==> config.mk <==
export PLATFORM = ihp-sg13g2
export DESIGN_NAME = load_unit
export DESIGN_NICKNAME = d
export VERILOG_FILES = /design/src/rtl/load_unit_pkg.sv /design/src/rtl/load_extend.sv /design/src/rtl/load_unit.sv
export SDC_FILE = /design/constraint.sdc
export NUM_CORES = 1
export LEC_CHECK = 0
export ABC_AREA = 1
export BUFFER_PORTS_ARGS = -buffer_cell sg13g2_buf_2
export CAP_MARGIN = 20
export CORE_MARGIN = 22
export CORE_UTILIZATION = 47
export DETAILED_ROUTE_END_ITERATION = 6
export PLACE_DENSITY_LB_ADDON = 0.3
export SYNTH_ARGS = -nofsm -noshare
export SYNTH_HDL_FRONTEND = slang
export SYNTH_SLANG_ARGS = --single-unit
==> constraint.sdc <==
create_clock -name clk -period 1.76 [get_ports clk]
set_clock_uncertainty 0.1 [all_clocks]
set_input_delay 0.176 -clock clk [delete_from_list [all_inputs] [get_ports clk]]
set_output_delay 0.176 -clock clk [all_outputs]
set_load 0.01 [all_outputs]
==> src/rtl/load_unit_pkg.sv <==
// ---------------------------------------------------------------------------
// load_unit_pkg
// Shared definitions for the load datapath stage:
//   - MIPS I-type load opcodes (lb, lh, lw, lbu, lhu)
//   - FSM state encoding
//   - default memory-ready timeout
//   - small decode helpers for opcode legality and address alignment
// ---------------------------------------------------------------------------
package load_unit_pkg;

  localparam logic [5:0] OP_LB  = 6'h20;
  localparam logic [5:0] OP_LH  = 6'h21;
  localparam logic [5:0] OP_LW  = 6'h23;
  localparam logic [5:0] OP_LBU = 6'h24;
  localparam logic [5:0] OP_LHU = 6'h25;

  localparam int DEFAULT_TIMEOUT = 16;

  typedef enum logic [2:0] {
    IDLE = 3'd0,
    ADDR = 3'd1,
    MEM  = 3'd2,
    WB   = 3'd3,
    ERR  = 3'd4
  } state_t;

  // True for the five supported load opcodes.
  function automatic logic is_load_op(input logic [5:0] op);
    logic v;
    v = (op == OP_LB) || (op == OP_LH) || (op == OP_LW) ||
        (op == OP_LBU) || (op == OP_LHU);
    return v;
  endfunction

  // Natural alignment: words on 4-byte, halves on 2-byte boundaries.
  function automatic logic is_misaligned(input logic [5:0] op, input logic [1:0] lane);
    logic v;
    v = 1'b0;
    case (op)
      OP_LW:         v = (lane != 2'b00);
      OP_LH, OP_LHU: v = lane[0];
      default:       v = 1'b0;
    endcase
    return v;
  endfunction

endpackage

==> src/rtl/load_extend.sv <==
// ---------------------------------------------------------------------------
// load_extend
// Purely combinational lane select and extension of a little-endian memory
// word for the load opcodes.
// Ports:
//   i_word   [31:0]  word returned by memory
//   i_addr   [1:0]   low effective-address bits (byte lane / half lane)
//   i_opcode [5:0]   load opcode
//   o_data   [31:0]  extended register write data
// ---------------------------------------------------------------------------
module load_extend
  import load_unit_pkg::*;
(
  input  logic [31:0] i_word,
  input  logic [1:0]  i_addr,
  input  logic [5:0]  i_opcode,
  output logic [31:0] o_data
);

  logic [7:0]  w_byte;
  logic [15:0] w_half;

  always_comb begin
    w_byte = i_word[7:0];
    case (i_addr)
      2'd0:    w_byte = i_word[7:0];
      2'd1:    w_byte = i_word[15:8];
      2'd2:    w_byte = i_word[23:16];
      default: w_byte = i_word[31:24];
    endcase
  end

  assign w_half = i_addr[1] ? i_word[31:16] : i_word[15:0];

  always_comb begin
    o_data = i_word;
    case (i_opcode)
      OP_LB:   o_data = {{24{w_byte[7]}}, w_byte};
      OP_LBU:  o_data = {24'd0, w_byte};
      OP_LH:   o_data = {{16{w_half[15]}}, w_half};
      OP_LHU:  o_data = {16'd0, w_half};
      default: o_data = i_word;
    endcase
  end

endmodule

==> src/rtl/load_unit.sv <==
// ---------------------------------------------------------------------------
// load_unit
// Multi-cycle load stage: decodes a MIPS I-type load, forms rs + sext(imm16),
// reads a word from data memory with a ready handshake, extracts/extends the
// addressed byte/half/word and issues a single-cycle register-file write.
//
// Ports:
//   clk          system clock, rising edge
//   reset        asynchronous active-low reset
//   start        request, sampled only in IDLE
//   instruction  load instruction ([31:26] opcode, [20:16] rt, [15:0] imm16)
//   Read_data1   rs value (base address)
//   mem_rdata    memory read word, valid with mem_ready
//   mem_ready    memory read-data-valid strobe
//   MemRead      memory read request, high for the whole MEM state
//   mem_addr     word-aligned read address
//   ALU_result   registered effective address
//   RegWrite     register-file write enable (one cycle)
//   Write_reg    destination register (rt)
//   Write_data   extended load data
//   busy         high whenever not IDLE
//   done         one-cycle completion pulse
//   error        one-cycle pulse with done on illegal/misaligned/timeout
//
// Flow: IDLE -> ADDR -> MEM -> WB -> IDLE, with ADDR or MEM diverting to ERR.
// With mem_ready on the first MEM cycle, done is high in the third cycle after
// the cycle in which start is presented.
// ---------------------------------------------------------------------------
module load_unit
  import load_unit_pkg::*;
#(
  parameter int TIMEOUT = DEFAULT_TIMEOUT,
  parameter int TO_W    = 5
) (
  input  logic        clk,
  input  logic        reset,
  input  logic        start,
  input  logic [31:0] instruction,
  input  logic [31:0] Read_data1,
  input  logic [31:0] mem_rdata,
  input  logic        mem_ready,
  output logic        MemRead,
  output logic [31:0] mem_addr,
  output logic [31:0] ALU_result,
  output logic        RegWrite,
  output logic [4:0]  Write_reg,
  output logic [31:0] Write_data,
  output logic        busy,
  output logic        done,
  output logic        error
);

  state_t            r_state;
  state_t            w_state_next;
  logic [5:0]        r_opcode;
  logic [4:0]        r_rt;
  logic [TO_W-1:0]   r_to_cnt;
  logic [31:0]       r_alu_result;
  logic [4:0]        r_write_reg;
  logic [31:0]       r_write_data;

  logic [31:0]       w_imm_sext;
  logic [31:0]       w_eff_addr;
  logic              w_fault;
  logic [TO_W-1:0]   w_to_cnt_inc;
  logic [31:0]       w_ext_data;
  logic              w_unused;

  // rs field arrives already resolved through Read_data1.
  assign w_unused = &{1'b0, instruction[25:21]};

  // Effective address; carry out of bit 31 is discarded.
  assign w_imm_sext = {{16{instruction[15]}}, instruction[15:0]};
  assign w_eff_addr = Read_data1 + w_imm_sext;

  assign w_fault      = !is_load_op(r_opcode) || is_misaligned(r_opcode, w_eff_addr[1:0]);
  assign w_to_cnt_inc = r_to_cnt + 1'b1;

  load_extend u_extend (
    .i_word   (mem_rdata),
    .i_addr   (r_alu_result[1:0]),
    .i_opcode (r_opcode),
    .o_data   (w_ext_data)
  );

  // State register
  always_ff @(posedge clk or negedge reset) begin
    if (!reset) begin
      r_state <= IDLE;
    end else begin
      r_state <= w_state_next;
    end
  end

  // Datapath registers
  always_ff @(posedge clk or negedge reset) begin
    if (!reset) begin
      r_opcode     <= '0;
      r_rt         <= '0;
      r_to_cnt     <= '0;
      r_alu_result <= '0;
      r_write_reg  <= '0;
      r_write_data <= '0;
    end else begin
      case (r_state)
        IDLE: begin
          if (start) begin
            r_opcode <= instruction[31:26];
            r_rt     <= instruction[20:16];
          end
        end
        ADDR: begin
          // Address is recorded even when the access faults.
          r_alu_result <= w_eff_addr;
          r_to_cnt     <= '0;
        end
        MEM: begin
          if (mem_ready) begin
            r_write_data <= w_ext_data;
            r_write_reg  <= r_rt;
          end else begin
            r_to_cnt <= w_to_cnt_inc;
          end
        end
        default: begin
        end
      endcase
    end
  end

  // Next state and state-decoded outputs
  always_comb begin
    w_state_next = r_state;
    MemRead      = 1'b0;
    RegWrite     = 1'b0;
    busy         = 1'b1;
    done         = 1'b0;
    error        = 1'b0;
    case (r_state)
      IDLE: begin
        busy = 1'b0;
        if (start) begin
          w_state_next = ADDR;
        end
      end
      ADDR: begin
        w_state_next = w_fault ? ERR : MEM;
      end
      MEM: begin
        MemRead = 1'b1;
        if (mem_ready) begin
          w_state_next = WB;
        end else if (w_to_cnt_inc == TO_W'(TIMEOUT)) begin
          // TIMEOUT MEM cycles have elapsed without ready.
          w_state_next = ERR;
        end
      end
      WB: begin
        done         = 1'b1;
        RegWrite     = (r_rt != 5'd0);
        w_state_next = IDLE;
      end
      ERR: begin
        done         = 1'b1;
        error        = 1'b1;
        w_state_next = IDLE;
      end
      default: begin
        w_state_next = IDLE;
      end
    endcase
  end

  assign mem_addr   = {r_alu_result[31:2], 2'b00};
  assign ALU_result = r_alu_result;
  assign Write_reg  = r_write_reg;
  assign Write_data = r_write_data;

endmodule

==> qor.yml, run 1 <==
cts:
  cts_sinks: 88
  clkTransAtPathRegs_ps: 30
  htreeDepth: 4
  cts_buffer_depth: 2
  clk_latency_ps: 290
  numCtsBuffers: 17
  cts_tree: "built"
  cts_root_buf: "buf_8"
sta:
  finalHoldViolCount: 0
  holdWs_ps: 19.40
  finalSetupTns_ps: 0
  tightest_slew_ps: 403.6
  finalCriticalPeriod_ps: 1725
  setup_viol: 0
  maxSlewViolCount: 0
  setup_ws_ps: 34.70
  fmax_mhz: 579.6
  drv_fanout: 1
  slew_headroom_pct: 83.90
  period_share_pct: 98.03
  rsz0062_at_grt: "yes"
power:
  total_power_mw: 9.016
  internal_power_mw: 6.597
  p_sw_mw: 2.418
  switching_share_pct: 26.82
  irDropWorstVdd_uv: 13380
  share_comb_of_total_power_pct: 29.9
  seqPwrFrac_pct: 48.0
  p_leak_nw: 576.0
  powerDensity_mw_per_mm2: 688.4
  pwr-share-clk_pct: 22.1
floorplan:
  ioPinCount: 206
  die_y_um: 189.5
  dieArea_mm2: 0.03590
  rows: 38
  initial_core_util_pct: 47.77
  tap-cell-count: 0
  die_x_um: 189.5
  core_mm2: 0.02082
final_layout:
  layout.nets: 1069
  fin_util_pct: 62.91
  syn2layout_area_growth_pct: 31.69
  filler_cell_count: 1093
  antenna_cells_inserted: 0
  fin_cells: 975
  drive_gt1_share_pct: 28.00
  stdcell_area_mm2: 0.01310
drt:
  drc_errors: 0
  viasPerCell: 5.355
  drtAntennaViolNets: 0
  wl_per_cell_um: 23.52
  drt-total-wl_mm: 22.93
  drt_pre_antenna_iters: 4
  vias: 5221
  drtIter0Drc: 250
critical_path:
  cp-start-kind: "input port"
  crit_type: "in2reg"
  crit_family: "simple AND/OR/NAND/NOR gates"
  cp_slowest_stage_delay_ps: 100
  crit_buf_inv: 2
  crit_fanout: 3
  cp.arrival_ps: 1800
  endpoint_kind: "flip-flop"
  cp.required_ps: 1830
  slowest_stage: "nand3_1"
  cpMostUsedCell: "nand2_2"
global_route:
  globalRouteTotalUtil_pct: 8.535
  grt_pass1_vias: 5449
  grt_pass1_wl_mm: 35.22
  antenna_found_initial: 0
  grt_start_max_net_pins: 17
  grt_overflow: 0
yosys:
  ys_seq_elements: 88
  netlist_instances: 697
  netlist_top_cells_area: "dfrbpq_1 (43%), a21oi_1 (8.4%), nor2_1 (6.5%)"
  synth_top_area_cell: "dfrbpq_1"
  avgSynthCellArea_um2: 14.27
  synth_cell_types: 30
  ys_seq_area_share_pct: 43.34
  yosysTopAreaCellShare_pct: 43.34
  yosys_warnings: 1
  synth_area_mm2: 0.009947
  synthFlopType: "dfrbpq_1"
place:
  dpl_cell_area_mm2: 0.01192
  gp_congestion: 0.5921
  place_ws_ps: -305.1
  portBuffers: 198
  post-place-cells: 924
  dp_hpwl_mm: 19.16
run_status:
  violations: "max-fanout violations"
  status: "finished, violations left"
hold_path:
  min_path_type: "in2reg"
run:
  drv_cap: 0
[Yosys cell counts (17+ instances only)]
master,count
dfrbpq_1,88
nand2_1,64
o21ai_1,23
inv_1,61
xnor2_1,22
xor2_1,23
nor2_1,89
a21oi_1,92
buf_1,58
a22oi_1,17
nand3_1,25
nand2_2,32
mux2_1,21
[layer usage]
metal / share of wire [%] / global-route usage [%] / wire, um / vias up
Metal5: 0 / 0 / 0 / -
Metal4: 2.4 / 0 / 551 / 0
Metal3: 46 / 14.18 / 10530 / 77
Metal2: 52 / 20.66 / 11850 / 2276
Metal1: - / - / - / 2868
[cells in the final DEF (no fill, tap or decap)]
master / instances
buf_2: 203
buf_1: 93
a21oi_1: 92
nor2_1: 89
dfrbpq_1: 88
inv_1: 68
nand2_1: 61
nand2_2: 35
nand3_1: 25
o21ai_1: 23
xor2_1: 23
xnor2_1: 22
mux2_1: 21
a22oi_1: 17
buf_16: 17
a221oi_1: 16
dlygate4sd3_1: 15
nor2b_1: 14
and2_1: 11
nor3_1: 8
inv_2: 6
or2_1: 6
nand2b_1: 4
buf_8: 4
or2_2: 3
a21oi_2: 2
and3_1: 2
tielo: 2
nor4_1: 1
inv_4: 1
nand2b_2: 1
nand3b_1: 1
buf_4: 1
[power groups by stage]
stage / Clock [mW] / Combinational [mW] / Sequential (mW)
2_1_floorplan: 0 / 1.42 / 4.39
3_3_place_gp: 0 / 2.65 / 4.34
3_5_place_dp: 0 / 2.68 / 4.36
4_1_cts: 2.03 / 2.72 / 4.34
5_1_grt: 2.10 / 2.98 / 4.42
6_report: 2.00 / 2.70 / 4.32
[final timing paths]
check,depth (start not counted),slack (ps),startpoint,end
setup / recovery,27,30,Read_data1[1],ALU_result[30]$_DFFE_PN0P_
max in group asynchronous,3,1060,reset,Write_data[31]$_DFFE_PN0P_
hold / removal,3,20,mem_rdata[29],Write_data[29]$_DFFE_PN0P_
hold reg to reg,2,200,Write_data[22]$_DFFE_PN0P_,Write_data[22]$_DFFE_PN0P_
min in group asynchronous,1,40,reset,Write_data[11]$_DFFE_PN0P_
setup reg to reg,10,270,r_opcode[3]$_DFFE_PN0P_,Write_data[21]$_DFFE_PN0P_
[cell families after synthesis]
logic type,count (synthesis),synth area share [%]
flops,88,43.34
mux,21,3.831
buf+inv,131,9.377
compound gates,150,14.97
simple gates,261,21.84
other cells,1,0.07297
xor+xnor,45,6.567
[repair_timing]
item	4_1_cts	5_1_grt
hold buffers	15	0
hold endpoints to repair	15	0
pin swaps	0	4
setup endpoints to repair	1	11
gates resized for setup	0	6
setup buffers	1	10
[tightest hold or removal path, delay by kind of cell]
family | cells | cell delay, ps
AO/OA/AOI/OAI | 2 | 130
buffers and inverters | 1 | 60
[area by class of cell]
| class | count | area [um2] | share of cell area, % |
|---|---|---|---|
| clock buffer | 17 | 749.3 | 5.721 |
| sequential | 88 | 4311 | 32.91 |
| tie | 2 | 14.52 | 0.1108 |
| timing repair buffer | 316 | 2892 | 22.08 |
| multi-input combinational | 477 | 4707 | 35.93 |
| clock inverter | 8 | 43.55 | 0.3325 |
| inverter | 67 | 381.0 | 2.909 |
Power figures use the tool's default switching activity.
==> inputs of run 2 (changes only) <==
--- a/config.mk
+++ b/config.mk
@@ -12,6 +12,7 @@
 export CORE_UTILIZATION = 47
 export DETAILED_ROUTE_END_ITERATION = 6
 export PLACE_DENSITY_LB_ADDON = 0.3
+export REMOVE_ABC_BUFFERS = 1
 export SYNTH_ARGS = -nofsm -noshare
 export SYNTH_HDL_FRONTEND = slang
 export SYNTH_SLANG_ARGS = --single-unit
==> qor.yml, run 2 (synthesis gave the netlist of run 1 again) <==
run_status:
  violations: "max-fanout violations"
  status: "finished, violations left"
cts:
  cts_root_buf: "buf_8"
  htreeDepth: 4
  cts_tree: "built"
  cts_sinks: 88
  cts_buffer_depth: 2
  clk_latency_ps: 300
  numCtsBuffers: 17
  clkTransAtPathRegs_ps: 30
drt:
  vias: 5269
  drt_pre_antenna_iters: 4
  wl_metal3_mm: 10.95
  wl_per_cell_um: 23.81
  top_layer: "Metal4"
  viasPerCell: 5.360
  wl_metal2_mm: 12.04
  drc_errors: 0
  drtAntennaViolNets: 0
  drtIter0Drc: 280
  wl_metal4_um: 425
  drt-total-wl_mm: 23.41
place:
  dpl_cell_area_mm2: 0.01190
  gp_congestion: 0.5872
  dp_hpwl_mm: 19.14
  portBuffers: 198
critical_path:
  cp-start-kind: "input port"
  crit_fanout: 3
  cp.required_ps: 1830
  crit_type: "in2reg"
  endpoint_kind: "flip-flop"
  worstRegToRegCells: 8
  reg2reg_from: "r_opcode[3]$_DFFE_PN0P_"
  rrSetupSlack_ps: 210
  cp.arrival_ps: 1810
  crit_buf_inv: 2
  slowest_stage: "nand3_1"
  crit_family: "simple AND/OR/NAND/NOR gates"
  cpMostUsedCell: "nand2_2"
  r2r_end: "Write_data[30]$_DFFE_PN0P_"
  cp_slowest_stage_delay_ps: 110
sta:
  holdWs_ps: 16.99
  drv_fanout: 1
  setup_viol: 0
  finalCriticalPeriod_ps: 1739
  slew_headroom_pct: 85.03
  rsz0062_at_grt: "yes"
  maxSlewViolCount: 0
  fmax_mhz: 575.2
  period_share_pct: 98.78
  finalHoldViolCount: 0
  tightest_slew_ps: 375.5
  finalSetupTns_ps: 0
global_route:
  antenna_found_initial: 0
  grt_pass1_wl_mm: 35.48
  globalRouteTotalUtil_pct: 8.677
  grt_overflow: 0
  grt_start_max_net_pins: 17
  grt_pass1_vias: 5426
hold_path:
  min_path_type: "in2reg"
  hold-path-cell-count: 3
  hold_path_end: "Write_data[25]$_DFFE_PN0P_"
  hold_start: "mem_rdata[25]"
floorplan:
  die_y_um: 189.5
  die_x_um: 189.5
  dieArea_mm2: 0.03590
  core_mm2: 0.02082
  tap-cell-count: 0
  ioPinCount: 206
  rows: 38
  initial_core_util_pct: 47.77
final_layout:
  layout_common_cells: "buf_2 (200), buf_1 (100), a21oi_1 (90)"
  multi_input_area_mm2: 0.004739
  antenna_cells_inserted: 0
  final_common_cell: "buf_2"
  stdcell_area_mm2: 0.01323
  regArea_mm2: 0.004311
  filler_cell_count: 1102
  fin_util_pct: 63.52
  syn2layout_area_growth_pct: 32.98
  drive_gt1_share_pct: 28.18
  layout.nets: 1077
power:
  total_power_mw: 9.005
  irDropWorstVdd_uv: 7173
  p_sw_mw: 2.408
  powerDensity_mw_per_mm2: 680.8
  pwr-share-clk_pct: 22.1
  seqPwrFrac_pct: 47.9
  switching_share_pct: 26.74
  p_leak_nw: 563.9
  internal_power_mw: 6.597
  share_comb_of_total_power_pct: 30.0
run:
  drv_cap: 0
==> run 2: power groups by stage <==
stage	clock network, mW	registers, mW	logic (mW)
floorplan	0	4.52	1.05
global placement	0	4.33	2.63
detailed placement	0	4.35	2.66
CTS	2.03	4.33	2.70
global route	2.11	4.41	3.00
finish	1.99	4.31	2.70
==> run 2: cell type report <==
cell class                 instances  share of cell area [%]
clock buffer                      17                   5.665
clock inverter                     8                  0.3292
inverter                          67                   2.867
multi-input combinational        477                   35.83
sequential                        88                   32.59
tie                                2                  0.1097
timing repair buffer             324                   22.61
==> run 2: worst max-delay path by stage <==
stage / startpoint / cells past startpoint / end
after floorplan: r_state[0]$_DFFE_PN0P_ / 6 / Write_data[16]$_DFFE_PN0P_
after global placement: Read_data1[0] / 28 / ALU_result[30]$_DFFE_PN0P_
after detailed placement: Read_data1[0] / 27 / ALU_result[28]$_DFFE_PN0P_
after CTS: Read_data1[0] / 27 / ALU_result[28]$_DFFE_PN0P_
after global routing: instruction[0] / 28 / ALU_result[30]$_DFFE_PN0P_
final: instruction[0] / 28 / ALU_result[30]$_DFFE_PN0P_
==> run 2: tightest hold or removal path, stage by stage <==
cell	delay (ps)
buf_2	70
a21oi_1	80
a22oi_1	50
==> run 2: through the flow <==
stage / cells / worst slack, ps
after floorplan: 634 / -527.0
after global placement: 927 / -240.8
after detailed placement: 927 / -287.8
after CTS: 971 / 22.28
after global routing: 983 / -200.5
final: 983 / 21.40
==> run 2: metal layers <==
metal   vias up  track usage [%]
Metal5        -                0
Metal4        0          0.02497
Metal3       76            14.71
Metal2     2300            20.60
Metal1     2893                -
==> run 2: timing repair <==
item,4_1_cts,5_1_grt
endpoints found under the setup margin,0,12
hold endpoints to repair,19,0
hold buffers,19,0
resized for setup,0,18
setup buffers,0,12
==> inputs of run 3 (changes only) <==
--- a/config.mk
+++ b/config.mk
@@ -11,6 +11,7 @@
 export CORE_MARGIN = 22
 export CORE_UTILIZATION = 47
 export DETAILED_ROUTE_END_ITERATION = 6
+export HOLD_SLACK_MARGIN = 0.06
 export PLACE_DENSITY_LB_ADDON = 0.3
 export REMOVE_ABC_BUFFERS = 1
 export SYNTH_ARGS = -nofsm -noshare
==> qor.yml, run 3 (synthesis gave the netlist of run 1 again) <==
cts:
  cts_tree: "built"
  clk_latency_ps: 300
  cts_buffer_depth: 2
  cts_sinks: 88
  numCtsBuffers: 17
  clkTransAtPathRegs_ps: 30
  cts_root_buf: "buf_8"
  htreeDepth: 4
sta:
  holdWs_ps: 121.0
  finalCriticalPeriod_ps: 1737
  maxSlewViolCount: 0
  setup_viol: 0
  slew_headroom_pct: 84.23
  tightest_slew_ps: 395.4
  drv_fanout: 1
  period_share_pct: 98.67
  fmax_mhz: 575.9
  rsz0062_at_grt: "yes"
  finalHoldViolCount: 0
power:
  seqPwrFrac_pct: 47.6
  pwr-share-clk_pct: 22.1
  irDropWorstVdd_uv: 7003
  internal_power_mw: 6.628
  p_sw_mw: 2.464
  p_leak_nw: 551.0
  share_comb_of_total_power_pct: 30.4
  switching_share_pct: 27.10
  powerDensity_mw_per_mm2: 666.1
drt:
  wl_per_cell_um: 24.64
  drtAntennaViolNets: 0
  wl_metal3_mm: 11.22
  viasPerCell: 5.441
  drt-total-wl_mm: 24.86
  wl_metal4_um: 578
  drtIter0Drc: 334
  wl_metal2_mm: 13.07
  drc_errors: 0
  drt_pre_antenna_iters: 4
  vias: 5490
critical_path:
  crit_path_end: "ALU_result[30]$_DFFE_PN0P_"
  cp.required_ps: 1840
  endpoint_kind: "flip-flop"
  crit_type: "in2reg"
  crit_buf_inv: 2
  cp_slowest_stage_delay_ps: 110
  cp.arrival_ps: 1810
  crit_family: "simple AND/OR/NAND/NOR gates"
  reg2reg_from: "r_opcode[3]$_DFFE_PN0P_"
  startpoint: "instruction[1]"
  worstRegToRegCells: 8
  cpMostUsedCell: "nand2_2"
  crit_fanout: 3
  rrSetupSlack_ps: 190
  path_depth: 28
  r2r_end: "Write_data[30]$_DFFE_PN0P_"
  cp-start-kind: "input port"
  slowest_stage: "nand3_1"
place:
  post-place-cells: 927
  dp_hpwl_mm: 19.14
  gp_congestion: 0.5872
  portBuffers: 198
  dpl_cell_area_mm2: 0.01190
final_layout:
  layout_common_cells: "buf_2 (200), buf_1 (100), a21oi_1 (90)"
  drive_gt1_share_pct: 27.45
  stdcell_area_mm2: 0.01365
  syn2layout_area_growth_pct: 37.25
  final_common_cell: "buf_2"
  layout.nets: 1103
  fin_util_pct: 65.56
  filler_cell_count: 1056
  fin_cells: 1009
  antenna_cells_inserted: 0
run_status:
  status: "finished, violations left"
  violations: "max-fanout violations"
global_route:
  globalRouteTotalUtil_pct: 9.211
  grt_overflow: 0
  antenna_found_initial: 0
  grt_pass1_wl_mm: 37.56
  grt_pass1_vias: 5570
  grt_start_max_net_pins: 17
floorplan:
  ioPinCount: 206
  dieArea_mm2: 0.03590
  die_y_um: 189.5
  tap-cell-count: 0
  core_mm2: 0.02082
  rows: 38
  initial_core_util_pct: 47.77
  die_x_um: 189.5
run:
  drv_cap: 0
hold_path:
  min_path_type: "in2reg"
-- run 3: cell type report --
cell class	instances	area, um2	share of cell area, %
clock buffers	17	749.3	5.489
clock inverters	8	43.55	0.3190
inverters	67	379.2	2.778
multi-input cells	477	4739	34.72
flip-flops and latches	88	4311	31.58
tie cells	2	14.52	0.1063
repair buffers	350	3415	25.01
-- run 3: power by group through the flow --
stage	registers [mW]	clock network [mW]	logic, mW
3_3_place_gp	4.33	0	2.63
3_5_place_dp	4.35	0	2.66
6_report	4.33	2.01	2.76
4_1_cts	4.33	2.03	2.73
2_1_floorplan	4.52	0	1.05
5_1_grt	4.41	2.12	3.07
-- run 3: worst min-delay path, stage by stage --
cell and delay (ps):
buf_2 50, xnor2_1 70, inv_1 50, nand2_2 50, nand3_1 40, nand2_1 40
-- run 3: stage by stage --
step	power, mW	worst slack, ps	TNS [ps]
global placement	6.956	-240.8	-2140
detailed placement	7.011	-287.8	-2691
global route	9.597	-202.9	-1186
CTS	9.094	22.28	0
floorplan	5.568	-527.0	-10100
finish	9.093	23.47	0
-- run 3: worst min path at each step --
stage	slack, ps	cells after the start	from	end
after floorplan	170	0	reset	ALU_result[0]$_DFFE_PN0P_
after global placement	180	2	r_opcode[3]$_DFFE_PN0P_	r_opcode[3]$_DFFE_PN0P_
after CTS	90	6	Read_data1[31]	ALU_result[31]$_DFFE_PN0P_
final	120	6	Read_data1[31]	ALU_result[31]$_DFFE_PN0P_
after global routing	130	4	Read_data1[20]	ALU_result[20]$_DFFE_PN0P_
after detailed placement	190	2	Write_data[7]$_DFFE_PN0P_	Write_data[7]$_DFFE_PN0P_
-- run 3: what timing repair did --
| item | CTS | global route |
|---|---|---|
| setup buffers | 0 | 12 |
| gates resized for setup | 0 | 18 |
| hold buffers | 45 | 0 |
| endpoints found under the hold margin | 46 | 0 |
| endpoints found under the setup margin | 0 | 14 |
-- run 3: routing by layer --
| metal | share of wire (%) | global-route usage [%] |
|---|---|---|
| Metal2 | 53 | 22.75 |
| Metal5 | 0 | 0 |
| Metal4 | 2.3 | 0.1124 |
| Metal3 | 45 | 14.87 |
